<file path="src/rtl/riscvi_pkg.sv">
// Shared RISC-VI pipeline definitions: funct3 codes, writeback sources,
// ValidReg bit positions, MEM-stage FSM encoding and an alignment helper.
package riscvi_pkg;

  localparam logic [2:0] F3_LB  = 3'b000;
  localparam logic [2:0] F3_LH  = 3'b001;
  localparam logic [2:0] F3_LW  = 3'b010;
  localparam logic [2:0] F3_LBU = 3'b100;
  localparam logic [2:0] F3_LHU = 3'b101;
  localparam logic [2:0] F3_SB  = 3'b000;
  localparam logic [2:0] F3_SH  = 3'b001;
  localparam logic [2:0] F3_SW  = 3'b010;

  localparam logic [1:0] REGSRC_ALU   = 2'd0;
  localparam logic [1:0] REGSRC_LOAD  = 2'd1;
  localparam logic [1:0] REGSRC_PCIMM = 2'd2;
  localparam logic [1:0] REGSRC_PC4   = 2'd3;

  localparam int VR_WRITE_RD = 0;
  localparam int VR_USE_RS1  = 1;
  localparam int VR_USE_RS2  = 2;

  typedef enum logic {
    LSU_IDLE = 1'b0,
    LSU_WAIT = 1'b1
  } lsu_state_e;

  // size is funct3[1:0]: 00 byte, 01 halfword, otherwise word
  function automatic logic is_aligned(input logic [1:0] addr_lo, input logic [1:0] size);
    case (size)
      2'b00:   return 1'b1;
      2'b01:   return ~addr_lo[0];
      default: return (addr_lo == 2'b00);
    endcase
  endfunction

endpackage

</file>
<file path="src/rtl/load_extract.sv">
// Load lane select and sign/zero extension of a 32-bit read word.
// Latency: combinational. Backpressure: none.
module load_extract
  import riscvi_pkg::*;
(
  input  logic [31:0] rdata,
  input  logic [1:0]  addr_lo,
  input  logic [2:0]  funct3,
  output logic [31:0] data
);

  logic [7:0]  byte_lane;
  logic [15:0] half_lane;

  always_comb begin
    byte_lane = rdata[7:0];
    case (addr_lo)
      2'd0:    byte_lane = rdata[7:0];
      2'd1:    byte_lane = rdata[15:8];
      2'd2:    byte_lane = rdata[23:16];
      default: byte_lane = rdata[31:24];
    endcase
    half_lane = addr_lo[1] ? rdata[31:16] : rdata[15:0];

    data = rdata;
    case (funct3)
      F3_LB:   data = {{24{byte_lane[7]}}, byte_lane};
      F3_LH:   data = {{16{half_lane[15]}}, half_lane};
      F3_LBU:  data = {24'h0, byte_lane};
      F3_LHU:  data = {16'h0, half_lane};
      default: data = rdata;
    endcase
  end

endmodule

</file>
<file path="src/rtl/load_store_unit.sv">
// MEM stage: drives the data-memory port, aligns loads, owns the MEM/WB register.
// Latency 1 cycle MEM->WB plus one per not-ready cycle; stalls upstream while memory is busy.
module load_store_unit
  import riscvi_pkg::*;
(
  input  logic        clk,
  input  logic        rst,
  input  logic [31:0] MEM_ALU_result,
  input  logic [31:0] MEM_rs2_data,
  input  logic [31:0] MEM_pc,
  input  logic [31:0] MEM_pc_eximm,
  input  logic [2:0]  MEM_funct3,
  input  logic        MEM_MemRead,
  input  logic        MEM_MemWrite,
  input  logic [1:0]  MEM_RegSrc,
  input  logic [4:0]  MEM_rd,
  input  logic [2:0]  MEM_ValidReg,
  output logic        dmem_req,
  output logic        dmem_we,
  output logic [31:0] dmem_addr,
  output logic [31:0] dmem_wdata,
  output logic [3:0]  dmem_be,
  input  logic        dmem_ready,
  input  logic [31:0] dmem_rdata,
  output logic        mem_stall,
  output logic [31:0] WB_rd_write_data,
  output logic [4:0]  WB_rd,
  output logic [2:0]  WB_ValidReg,
  output logic        mem_misaligned,
  output logic [31:0] mem_fault_addr
);

  lsu_state_e  state_q, state_d;
  logic        req_we_q, req_we_d;
  logic [31:0] req_addr_q, req_addr_d;
  logic [31:0] req_wdata_q, req_wdata_d;
  logic [3:0]  req_be_q, req_be_d;
  logic [31:0] wb_data_q, wb_data_d;
  logic [4:0]  wb_rd_q, wb_rd_d;
  logic [2:0]  wb_vr_q, wb_vr_d;
  logic        mis_q, mis_d;
  logic [31:0] fault_q, fault_d;

  logic        access;
  logic        aligned;
  logic [31:0] new_wdata;
  logic [3:0]  new_be;
  logic [31:0] load_data;
  logic [31:0] wb_mux;

  assign access  = (MEM_ValidReg != 3'b000) && (MEM_MemRead || MEM_MemWrite);
  assign aligned = is_aligned(MEM_ALU_result[1:0], MEM_funct3[1:0]);

  load_extract u_load_extract (
    .rdata   (dmem_rdata),
    .addr_lo (MEM_ALU_result[1:0]),
    .funct3  (MEM_funct3),
    .data    (load_data)
  );

  always_comb begin
    new_wdata = 32'h0;
    new_be    = 4'b1111;
    if (MEM_MemWrite) begin
      case (MEM_funct3[1:0])
        2'b00: begin
          new_wdata = {4{MEM_rs2_data[7:0]}};
          new_be    = 4'b0001 << MEM_ALU_result[1:0];
        end
        2'b01: begin
          new_wdata = {2{MEM_rs2_data[15:0]}};
          new_be    = 4'b0011 << MEM_ALU_result[1:0];
        end
        default: begin
          new_wdata = MEM_rs2_data;
          new_be    = 4'b1111;
        end
      endcase
    end
  end

  always_comb begin
    case (MEM_RegSrc)
      REGSRC_ALU:   wb_mux = MEM_ALU_result;
      REGSRC_LOAD:  wb_mux = load_data;
      REGSRC_PCIMM: wb_mux = MEM_pc_eximm;
      default:      wb_mux = MEM_pc + 32'd4;
    endcase
  end

  always_comb begin
    state_d     = state_q;
    req_we_d    = req_we_q;
    req_addr_d  = req_addr_q;
    req_wdata_d = req_wdata_q;
    req_be_d    = req_be_q;
    wb_data_d   = wb_data_q;
    wb_rd_d     = wb_rd_q;
    wb_vr_d     = wb_vr_q;
    mis_d       = 1'b0;
    fault_d     = fault_q;
    dmem_req    = 1'b0;
    dmem_we     = 1'b0;
    dmem_addr   = 32'h0;
    dmem_wdata  = 32'h0;
    dmem_be     = 4'h0;

    if (!rst) begin
      case (state_q)
        LSU_IDLE: begin
          if (access && aligned) begin
            dmem_req   = 1'b1;
            dmem_we    = MEM_MemWrite;
            dmem_addr  = {MEM_ALU_result[31:2], 2'b00};
            dmem_wdata = new_wdata;
            dmem_be    = new_be;
            if (!dmem_ready) begin
              state_d     = LSU_WAIT;
              req_we_d    = dmem_we;
              req_addr_d  = dmem_addr;
              req_wdata_d = dmem_wdata;
              req_be_d    = dmem_be;
            end
          end
        end
        default: begin
          // Replay the captured request so the port is stable for the whole wait.
          dmem_req   = 1'b1;
          dmem_we    = req_we_q;
          dmem_addr  = req_addr_q;
          dmem_wdata = req_wdata_q;
          dmem_be    = req_be_q;
          if (dmem_ready) begin
            state_d = LSU_IDLE;
          end
        end
      endcase
    end

    mem_stall = dmem_req & ~dmem_ready;

    if (mem_stall) begin
      wb_vr_d = 3'b000;
    end else if (access && !aligned) begin
      wb_vr_d = 3'b000;
      mis_d   = 1'b1;
      fault_d = MEM_ALU_result;
    end else begin
      wb_data_d = wb_mux;
      wb_rd_d   = MEM_rd;
      wb_vr_d   = MEM_ValidReg;
    end
  end

  always_ff @(posedge clk) begin
    if (rst) begin
      state_q     <= LSU_IDLE;
      req_we_q    <= 1'b0;
      req_addr_q  <= 32'h0;
      req_wdata_q <= 32'h0;
      req_be_q    <= 4'h0;
      wb_data_q   <= 32'h0;
      wb_rd_q     <= 5'h0;
      wb_vr_q     <= 3'h0;
      mis_q       <= 1'b0;
      fault_q     <= 32'h0;
    end else begin
      state_q     <= state_d;
      req_we_q    <= req_we_d;
      req_addr_q  <= req_addr_d;
      req_wdata_q <= req_wdata_d;
      req_be_q    <= req_be_d;
      wb_data_q   <= wb_data_d;
      wb_rd_q     <= wb_rd_d;
      wb_vr_q     <= wb_vr_d;
      mis_q       <= mis_d;
      fault_q     <= fault_d;
    end
  end

  assign WB_rd_write_data = wb_data_q;
  assign WB_rd            = wb_rd_q;
  assign WB_ValidReg      = wb_vr_q;
  assign mem_misaligned   = mis_q;
  assign mem_fault_addr   = fault_q;

endmodule

</file>
<file path="config.mk">
export PLATFORM = asap7
export DESIGN_NAME = load_store_unit
export DESIGN_NICKNAME = d
export VERILOG_FILES = /design/src/rtl/riscvi_pkg.sv /design/src/rtl/load_extract.sv /design/src/rtl/load_store_unit.sv
export SDC_FILE = /design/constraint.sdc
export NUM_CORES = 1
export LEC_CHECK = 0
export BUFFER_PORTS_ARGS = -buffer_cell BUFx2_ASAP7_75t_R
export CORE_UTILIZATION = 54
export CORNER = BC
export CTS_CLUSTER_DIAMETER = 15
export DETAILED_ROUTE_END_ITERATION = 8
export PLACE_DENSITY = 0.83
export SLEW_MARGIN = 20
export SYNTH_ARGS = -nofsm -noshare
export SYNTH_HDL_FRONTEND = slang
export SYNTH_SLANG_ARGS = --single-unit
</file>
<file path="constraint.sdc">
# times in ps, capacitances in fF
create_clock -name clk -period 285 [get_ports clk]
set_input_delay 42.75 -clock clk [delete_from_list [all_inputs] [get_ports clk]]
set_output_delay 42.75 -clock clk [all_outputs]
set_load 1 [all_outputs]
</file>
==> impl_results.md, run 1 <==
- Worst Min Path Start: MEM_ALU_result[21]
- Most common flop cell mapped by yosys: DFFHQNx1
- CP Capture Type: primary output
- Post-DP HPWL: 3110 um
- DRC violations left: 0
- Initial Util: 0.548
- Top cell family by delay on the critical path: simple AND/OR/NAND/NOR gates
- Synth Instances: 1202
- Worst hold stages: 2
- Worst skew pair latency: 62 ps
- Vias/cell: 7.87
- CTS H-Tree Depth: 4
- RSZ-0062 raised after global routing: false
- Internal power: 0.00177 W
- Slew @ Worst Pin: 116 ps
- Worst Skew: 2.77 ps
- Number of diodes: 0
- Share of layout cells above drive strength 1: 0.483
- Mapped Area: 140 sq um
- Sequential share of the synthesized area: 0.294
- CP Launch Type: flop
- R2R Path Start: state_q
- Period Utilization, post-route: 0.974
- Antenna viol nets, final: 0
- Final Slew Violations: 0
- CP arrival: 235 ps
- CP Cell Sequence: AND4x2, BUFx10, AO32x1, AND2x2, BUFx2
- Iteration-0 DRC Markers: 352
- Mapped Avg Cell Area: 0.116 sq um
- Status: completed
- CTS tree: done
- Synth Warn #: 1
- Clock share of power: 0.372
- Clk buf depth: 2
- Hold Slack: 2.50 ps
- Sequential Power Share: 0.348
- Switching power: 0.000733 W
- DR WL/cell: 2.55 um
- Nets: 1681
- Die height: 18.1 um
- Clock Tree Root: BUFx4
- Post-Route Setup TNS: 0 ps
- Largest net degree at the start of global routing: 68
- Final setup fails: 0
- Fmax: 3600 MHz
- Port Buffer Count: 319
- Total number of vias: 12900
- CP max FO: 31
- DR pass1 iterations: 4
- Cell depth of the worst flop-to-flop path: 5
- Setup Crit Path Kind: reg -> out
- Io pins: 322
- Power Density: 14600 nW/um^2
- Gr usage total: 0.146
- Hold endpoint: mem_fault_addr[21]
- WP depth: 5
- Core Area: 255 sq um
- Max cap viols: 0
- Power share of the combinational group: 0.279
- Final Hold Vio Count: 0
- Placer Congestion: 0.605
- #FFs+latches synth: 141
- Sink Count: 141
- Die area: 328 sq um
- Vias in the first global route: 11500
- DP Area: 162 sq um
- Post-layout util: 0.671
- Reg-to-reg slack, setup: 69 ps
- Area Overhead vs Synth: 22.4%
- Final min period: 278 ps
- First-pass GRT wire length: 6060 um
- CP max-delay cell: DFFHQNx2
- Largest stage delay, worst path: 47 ps
- Num CTS Buffers: 17
- Reg-to-Reg End: req_addr_q[21]
- Yosys cell types: 39
- Worst path required time: 242 ps
- GRT overflow: 0
- Reg clk slew, reported paths: 13 ps
- Slew headroom: 0.636
- Die width: 18.1 um
- Row count: 59
- DRT Wirelength: 4160 um
- Post-synth ARST share: 0
- Design Area, Final: 171 sq um
- Buf/Inv on CP: 2
- Cell leakage power: 109 nW
- # fillers: 1351
- Maximum vdd drop: 0.00981 V
- Switch share: 0.293
- HP Class: in -> reg
-- how the worst max path moves through the flow --
stage | from | end | slack, ps
finish | state_q | dmem_wdata[29] | 7
global route | state_q | dmem_wdata[29] | 6
CTS | state_q | dmem_wdata[29] | 2
detailed placement | MEM_funct3[0] | dmem_wdata[25] | 14
global placement | MEM_funct3[0] | dmem_wdata[24] | 16
floorplan | MEM_ALU_result[0] | dmem_wdata[21] | 38
-- sequential cells by signal, summed over array words and instances (netlist names), 3 cells and up --
name              count
req_be_q              4
mem_fault_addr       32
req_wdata_q          32
req_addr_q           30
WB_rd_write_data     32
WB_rd                 5
WB_ValidReg           3
-- final cells by class --
| cell class | count | area [sq um] | share of cell area |
|---|---|---|---|
| repair buffers | 389 | 29.6 | 0.173 |
| inverters | 157 | 6.91 | 0.0403 |
| clock buffers | 23 | 5.42 | 0.0317 |
| tie cells | 2 | 0.0875 | 0.000511 |
| well taps | 118 | 3.44 | 0.0201 |
| clock inverters | 9 | 1.39 | 0.00808 |
| flip-flops and latches | 141 | 41.1 | 0.240 |
| multi-input cells | 795 | 83.4 | 0.486 |
-- cell usage in the layout, fill, tap and decap left out, drive strengths merged, types with 10 or more instances in the layout --
master / count
AO32: 38
AND5: 10
XNOR2: 11
BUF: 412
OA211: 85
DFFHQN: 141
AND4: 16
OA21: 68
OR3: 24
AO21: 188
INV: 164
AOI22: 30
AOI221: 10
AND2: 112
NOR2: 51
NAND2: 62
XOR2: 18
AND3: 24
AO221: 22
-- routing by layer --
layer,track usage,vias up,routed length [um]
M6,0,0,0
M3,0.283,1181,1940
M5,0.0354,0,172
M4,0.0653,198,685
M2,0.333,6691,1370
M1,-,4796,-
M7,0.000174,-,0
-- cells by family after synthesis --
| family | share of synthesized area |
|---|---|
| xor+xnor | 0.0338 |
| buf+inv | 0.111 |
| other cells | 0.000312 |
| compound gates | 0.358 |
| flops | 0.294 |
| simple gates | 0.203 |
-- power by group through the flow --
stage	logic, W	registers (W)	clock network, W
2_1_floorplan	0.000495	0.000890	0
3_3_place_gp	0.000673	0.000893	0
3_5_place_dp	0.000676	0.000894	0
4_1_cts	0.000686	0.000872	0.000927
5_1_grt	0.000722	0.000873	0.000952
6_report	0.000698	0.000871	0.000930
-- synthesized netlist by cell type, drive strengths merged (2+ instances only) --
| library cell | instances | share of area |
|---|---|---|
| AO21 | 188 | 0.12 |
| INV | 157 | 0.049 |
| DFFHQN | 141 | 0.29 |
| AND2 | 112 | 0.070 |
| BUF | 108 | 0.062 |
| OA211 | 85 | 0.071 |
| OA21 | 68 | 0.050 |
| NAND2 | 62 | 0.039 |
| NOR2 | 51 | 0.032 |
| AO32 | 38 | 0.032 |
| AOI22 | 30 | 0.031 |
| AND3 | 24 | 0.015 |
| OR3 | 24 | 0.015 |
| AO221 | 22 | 0.023 |
| XOR2 | 18 | 0.021 |
| AND4 | 16 | 0.012 |
| XNOR2 | 11 | 0.013 |
| AND5 | 10 | 0.012 |
| AOI221 | 10 | 0.015 |
| AO222 | 6 | 0.0075 |
| OR2 | 5 | 0.0031 |
| AOI211 | 3 | 0.0037 |
| NOR3 | 3 | 0.0044 |
| OAI22 | 3 | 0.0031 |
| AOI21 | 2 | 0.0017 |
-- stage by stage --
step	power [W]	cells	worst slack, ps
after floorplan	0.00138	1203	38.3
after global placement	0.00157	1564	16.1
after detailed placement	0.00157	1564	13.6
after CTS	0.00248	1613	1.64
after global routing	0.00255	1634	5.56
final	0.00250	1634	7.37
-- what timing repair did --
item	in CTS	in global routing
hold buffers	16	20
setup buffers	1	1
endpoints found under the hold margin	16	20
gates resized for setup	4	2
setup endpoints to repair	63	52
pin swaps	1	1
No activity file was read; power rests on OpenSTA's default activity.
==> run 2, diff against run 1 <==
Settings changed: CORE_UTILIZATION 54 to 25, PLACE_DENSITY 0.83 to unset.
==> impl_results.md, run 2 (same netlist as run 1, synthesis figures left out) <==
- DRT Wirelength: 5220 um (+25%)
- Commonest non-fill, non-tap cells in the layout: BUFx2, AO21x1, INVx1, DFFHQNx1, AND2x2
- Slew @ Worst Pin: 113 ps (-3.13 ps)
- Row count: 87 (+47%)
- Die area: 659 sq um (+100%)
- CTS H-Tree Depth: 4 (unchanged)
- Switch share: 0.279 (-0.0140)
- Total number of vias: 13000 (+0.76%)
- Antenna viol nets, final: 0 (unchanged)
- Sequential Power Share: 0.313 (-0.035)
- Top sig layer: M6
- Fmax: 3650 MHz (+1.3%)
- Die height: 25.7 um (+42%)
- Final min period: 274 ps (-3.53 ps)
- Worst path required time: 242 ps (about the same)
- # fillers: 2650 (+96%)
- Initial Util: 0.253 (-0.295)
- Power Density: 15800 nW/um^2 (+8.4%)
- Worst skew pair latency: 67 ps (+5 ps)
- Number of diodes: 0 (unchanged)
- CTS tree: done
- CP max FO: 21 (-32%)
- Setup ws final: 10.9 ps (+3.53 ps)
- Share of layout cells above drive strength 1: 0.489 (+0.00640)
- Power share of the combinational group: 0.258 (-0.021)
- Port Buffer Count: 319 (unchanged)
- First-pass GRT wire length: 7370 um (+22%)
- Area Overhead vs Synth: 26.2%
- Post-DP HPWL: 4090 um (+32%)
- Vias/cell: 7.59 (-3.7%)
- Iteration-0 DRC Markers: 323 (-8.2%)
- Final Slew Violations: 0 (unchanged)
- DR pass1 iterations: 4 (unchanged)
- WL M3: 2370 um (+22%)
- RSZ-0062 raised after global routing: false
- Clock Tree Root: BUFx8
- Switching power: 0.000780 W (+6.4%)
- GRT overflow: 0 (unchanged)
- Core Area: 554 sq um (+120%)
- Clk buf depth: 2 (unchanged)
- Max cap viols: 0 (unchanged)
- Reg area: 41.1 sq um (unchanged)
- Nets: 1700 (+1.1%)
- Setup Crit Path Kind: reg -> out
- CP Capture Type: primary output
- Placer Congestion: 0.604 (-0.17%)
- Most common cell after layout, fill and taps aside: BUFx2
- Sink Count: 141 (unchanged)
- M2 Wirelength: 2000 um (+46%)
- DRC violations left: 0 (unchanged)
- DR WL/cell: 3.05 um (+20%)
- Status: completed
- Wire length on M4: 623 um (-9.1%)
- Maximum vdd drop: 0.00459 V (-53%)
- Multi-input logic area: 83.4 sq um (unchanged)
- HP Class: in -> reg
- Final Hold Vio Count: 0 (unchanged)
- Largest net degree at the start of global routing: 68 (unchanged)
- Clock share of power: 0.429 (+0.057)
- Post-Route Setup TNS: 0 ps (unchanged)
- Final setup fails: 0 (unchanged)
- Internal power: 0.00201 W (+14%)
- Worst Skew: 11.6 ps (+8.78 ps)
- Num CTS Buffers: 17 (unchanged)
- Gr usage total: 0.0934 (-0.0528)
- Cell leakage power: 112 nW (+3.5%)
- CP arrival: 231 ps (-4 ps)
- Io pins: 322 (unchanged)
- CP Launch Type: flop
- Period Utilization, post-route: 0.962 (-0.0124)
- Die width: 25.7 um (+42%)
- Reg clk slew, reported paths: 12 ps (about the same)
- Vias in the first global route: 11700 (+1.6%)
- Dpl ws: 18.7 ps (+5.14 ps)
- Slew headroom: 0.646 (+0.00977)
-- run 2: cell count changes in the layout (fill, tap and decap cells not counted), sizes merged --
cell / change
BUF: +22
INV: -2
CKINVDC: -1
-- run 2: power by group through the flow --
stage                     Sequential [W]  Clock [W]  Combinational (W)
after CTS                       0.000874    0.00121           0.000713
after floorplan                 0.000890          0           0.000495
after detailed placement        0.000895          0           0.000699
final                           0.000873    0.00120           0.000720
after global routing            0.000876    0.00124           0.000752
after global placement          0.000895          0           0.000697
-- run 2: repair_timing --
action	in CTS	in global routing
gates resized for setup	6	6
gates cloned	0	0
setup buffers	1	3
hold buffers	34	8
pin swaps	0	1
endpoints found under the setup margin	62	34
endpoints found under the hold margin	31	10
-- run 2: layout make-up --
| cell class | instances | area share |
|---|---|---|
| Multi-Input combinational cell | 795 | 0.472 |
| Sequential cell | 141 | 0.233 |
| Timing Repair Buffer | 408 | 0.178 |
| Clock buffer | 26 | 0.0441 |
| Inverter | 157 | 0.0391 |
| Tap cell | 174 | 0.0287 |
| Clock inverter | 6 | 0.00462 |
| Tie cell | 2 | 0.000495 |
-- run 2: through the flow --
step / power [W] / std cells / hold slack, ps / util / area [sq um]
global route: 0.00287 / 1709 / 4.44 / 0.319 / 177
global placement: 0.00159 / 1631 / 40.0 / 0.296 / 164
detailed placement: 0.00159 / 1631 / 40.2 / 0.296 / 164
finish: 0.00279 / 1709 / 7.56 / 0.319 / 177
CTS: 0.00279 / 1698 / 0.774 / 0.317 / 175
floorplan: 0.00138 / 1203 / 38.8 / - / 140
-- run 2: worst paths after layout --
kind,slack (ps),endpoint,startpoint,cells past startpoint
setup / recovery,11,dmem_addr[29],state_q,6
hold / removal,8,mem_fault_addr[5],MEM_ALU_result[5],3
setup reg to reg,58,WB_rd_write_data[14],state_q,6
hold reg to reg,41,req_be_q[3],req_be_q[3],1
-- run 2: critical path: stages, from the launching register on --
cell and delay [ps]:
DFFHQNx2 47, AND4x2 31, BUFx6f 18, BUFx12f 19
AOI22x1 13, NOR2x1 9, BUFx2 15
-- run 2: metal layers --
| metal | global-route usage | up-vias |
|---|---|---|
| M2 | 0.204 | 6970 |
| M5 | 0.0303 | 5 |
| M1 | - | 4836 |
| M7 | 0 | - |
| M3 | 0.176 | 969 |
| M4 | 0.0476 | 184 |
| M6 | 0.00104 | 0 |
==> run 3, diff against run 2 <==
Settings changed: RECOVER_POWER set to 25, SYNTH_HIERARCHICAL set to 1, SYNTH_MINIMUM_KEEP_SIZE set to 0.
==> impl_results.md, run 3 <==
- Mapped Avg Cell Area: 0.117 sq um (+0.39%)
- Vias in the first global route: 12500 (+7.5%)
- Period Utilization, post-route: 0.974 (+0.0123)
- Post-layout util: 0.314 (-0.00515)
- Sink Count: 141 (unchanged)
- Maximum vdd drop: 0.00436 V (-5.0%)
- Max cap viols: 0 (unchanged)
- First-pass GRT wire length: 7720 um (+4.8%)
- Post-Route Setup TNS: 0 ps (unchanged)
- Row count: 90 (+3.4%)
- Top cell family by delay on the critical path: buffers and inverters
- Area Overhead vs Synth: 23.5%
- Num CTS Buffers: 17 (unchanged)
- WL M3: 2540 um (+7.1%)
- Simple-gate share of the synthesized area: 0.264 (+0.0609)
- Vias/cell: 7.65 (+0.81%)
- Die area: 707 sq um (+7.4%)
- M2 Wirelength: 2130 um (+6.6%)
- Slew headroom: 0.612 (-0.0345)
- Die height: 26.6 um (+3.6%)
- Largest net degree at the start of global routing: 58 (-15%)
- Clk buf depth: 2 (unchanged)
- Io pins: 322 (unchanged)
- CP Capture Type: primary output
- Clock share of power: 0.417 (-0.012)
- Gr usage total: 0.0905 (-0.00292)
- Total Power: 0.00275 W (-1.6%)
- CP max-delay cell: DFFHQNx2
- Buf/Inv on CP: 3 (unchanged)
- Synth Instances: 1293 (+7.6%)
- Slew @ Worst Pin: 124 ps (+11.0 ps)
- Design Area, Final: 187 sq um (+5.7%)
- Adder-Cell Fraction of Synth Area: 0 (unchanged)
- Mapped Area: 151 sq um (+8.0%)
- Post-DP HPWL: 4290 um (+4.9%)
- Status: completed
- Most common cell after layout, fill and taps aside: BUFx2
- Area leader, netlist: DFFHQNx1
- Final min period: 278 ps (+3.50 ps)
- Initial Util: 0.254 (+0.00121)
- Worst path required time: 242 ps (about the same)
- Antenna viol nets, final: 0 (unchanged)
- Compound-gate portion of the synthesized area: 0.331 (-0.0269)
- Sequential Power Share: 0.324 (+0.011)
- Port Buffer Count: 319 (unchanged)
- Switch share: 0.294 (+0.0147)
- Power share of the combinational group: 0.259 (about the same)
- Worst skew pair latency: 61 ps (-6 ps)
- Commonest non-fill, non-tap cells in the layout: BUFx2, INVx1, DFFHQNx1, AND2x2, NAND2x1
- Final Hold Vio Count: 0 (unchanged)
- CP Cell Sequence: INVx4, NOR2x2, BUFx6f, AO32x1, AND2x2, BUFx2
- Xor/xnor share of the synthesized area: 0.0149 (-0.0190)
- Wire length on M4: 611 um (-1.9%)
- Sequential share of the synthesized area: 0.272 (-0.0217)
- Die width: 26.6 um (+3.6%)
- Largest family of logic cells by synthesized area: compound AO/OA/AOI/OAI gates
- Power Density: 14700 nW/um^2 (-6.9%)
- DP Area: 175 sq um (+6.3%)
- Fmax: 3600 MHz (-1.3%)
- Iteration-0 DRC Markers: 440 (+36%)
- #FFs+latches synth: 141 (unchanged)
- Most common cell in the synthesized netlist: INVx1
- RSZ-0062 raised after global routing: false
- Internal power: 0.00194 W (-3.6%)
- Final setup fails: 0 (unchanged)
- Worst Skew: 7.55 ps (-4.00 ps)
- DRC violations left: 0 (unchanged)
- CTS tree: done
- Setup Crit Path Kind: reg -> out
- Final Slew Violations: 0 (unchanged)
- CP Launch Type: flop
- Most common flop cell mapped by yosys: DFFHQNx1
- Total number of vias: 13700 (+6.1%)
- Synth top area cells: DFFHQNx1, AND2x2, OA211x2, NAND2x1, INVx1
- CTS H-Tree Depth: 4 (unchanged)
- Synth Warn #: 33 (+32)
- Hold Slack: 4.45 ps (-3.10 ps)
- Reg clk slew, reported paths: 13 ps (+2 ps)
- Switching power: 0.000808 W (+3.6%)
- Placer Congestion: 0.612 (+1.4%)
- Top post-synthesis cells by count: INVx1, DFFHQNx1, AND2x2
- DR pass1 iterations: 4 (unchanged)
- Yosys top cell area share: 0.272 (-0.0217)
- Number of diodes: 0 (unchanged)
- Post-synth ARST share: 0 (unchanged)
- Core Area: 596 sq um (+7.5%)
- Clock Tree Root: BUFx8
- GRT overflow: 0 (unchanged)
- DR WL/cell: 3.05 um (-0.18%)
- CP max FO: 33 (+57%)
- HP Class: in -> reg
- CP arrival: 235 ps (+4 ps)
- DRT Wirelength: 5480 um (+5.0%)
- Nets: 1783 (+4.9%)
- Largest stage delay, worst path: 48 ps (+2 ps)
- Cell leakage power: 116 nW (+3.3%)
- Share of layout cells above drive strength 1: 0.499 (+0.00951)
- Yosys cell types: 42 (+7.7%)
## run 3: what timing repair did
item,CTS,global route
gates cloned,0,1
hold buffers,36,4
setup endpoints to repair,59,23
hold endpoints to repair,35,4
pin swaps,0,0
resized for setup,2,2
setup buffers,0,1
## run 3: power by group through the flow
stage                     registers, W  logic, W  clock network [W]
after floorplan               0.000904  0.000489                  0
after global placement        0.000910  0.000696                  0
after detailed placement      0.000911  0.000698                  0
after CTS                     0.000891  0.000712            0.00116
after global routing          0.000893  0.000744            0.00119
final                         0.000890  0.000712            0.00115
## run 3: kinds of logic (layout without fill, tap and decap cells)
logic type | after synthesis | after routing
and+or+nand+nor | 442 | 442
AOI/OAI and AO/OA | 403 | 403
buffers and inverters | 292 | 616
DFF | 141 | 141
xor gates and xnor gates | 14 | 14
other | 1 | 2
## run 3: tightest hold or removal path: cells and delay by family
family / cells / cell delay (ps)
buf+inv: 2 / 25
compound gates: 1 / 16
## run 3: metal layers
metal,global-route usage,up-vias,part of all wire
M7,0,-,0
M3,0.174,987,0.46
M4,0.0401,202,0.11
M6,0,0,0
M5,0.0250,2,0.037
M2,0.203,7419,0.39
M1,-,5139,-
## run 3: final timing paths
kind	start	slack, ps	cells after the start	to
max	state_q	7	6	dmem_wdata[3]
min	MEM_ALU_result[23]	4	3	mem_fault_addr[23]
max reg2reg	state_q	32	5	WB_rd_write_data[12]
min reg2reg	req_be_q[3]	40	1	req_be_q[3]
## run 3: per-stage QoR
stage,setup slack [ps],cells
after floorplan,44.5,1294
after CTS,1.32,1792
after detailed placement,20.4,1724
after global routing,1.48,1798
after global placement,21.2,1724
final,7.40,1798
## run 3: cell type report
class / instances / area (sq um)
Multi-Input combinational cell: 859 / 92.3
Tie cell: 2 / 0.0875
Clock inverter: 9 / 2.01
Timing Repair Buffer: 407 / 31.1
Fill cell: 2832 / 409
Sequential cell: 141 / 41.1
Clock buffer: 23 / 7.04
Inverter: 176 / 7.79
Timing Repair inverter: 1 / 0.0583
Tap cell: 180 / 5.25
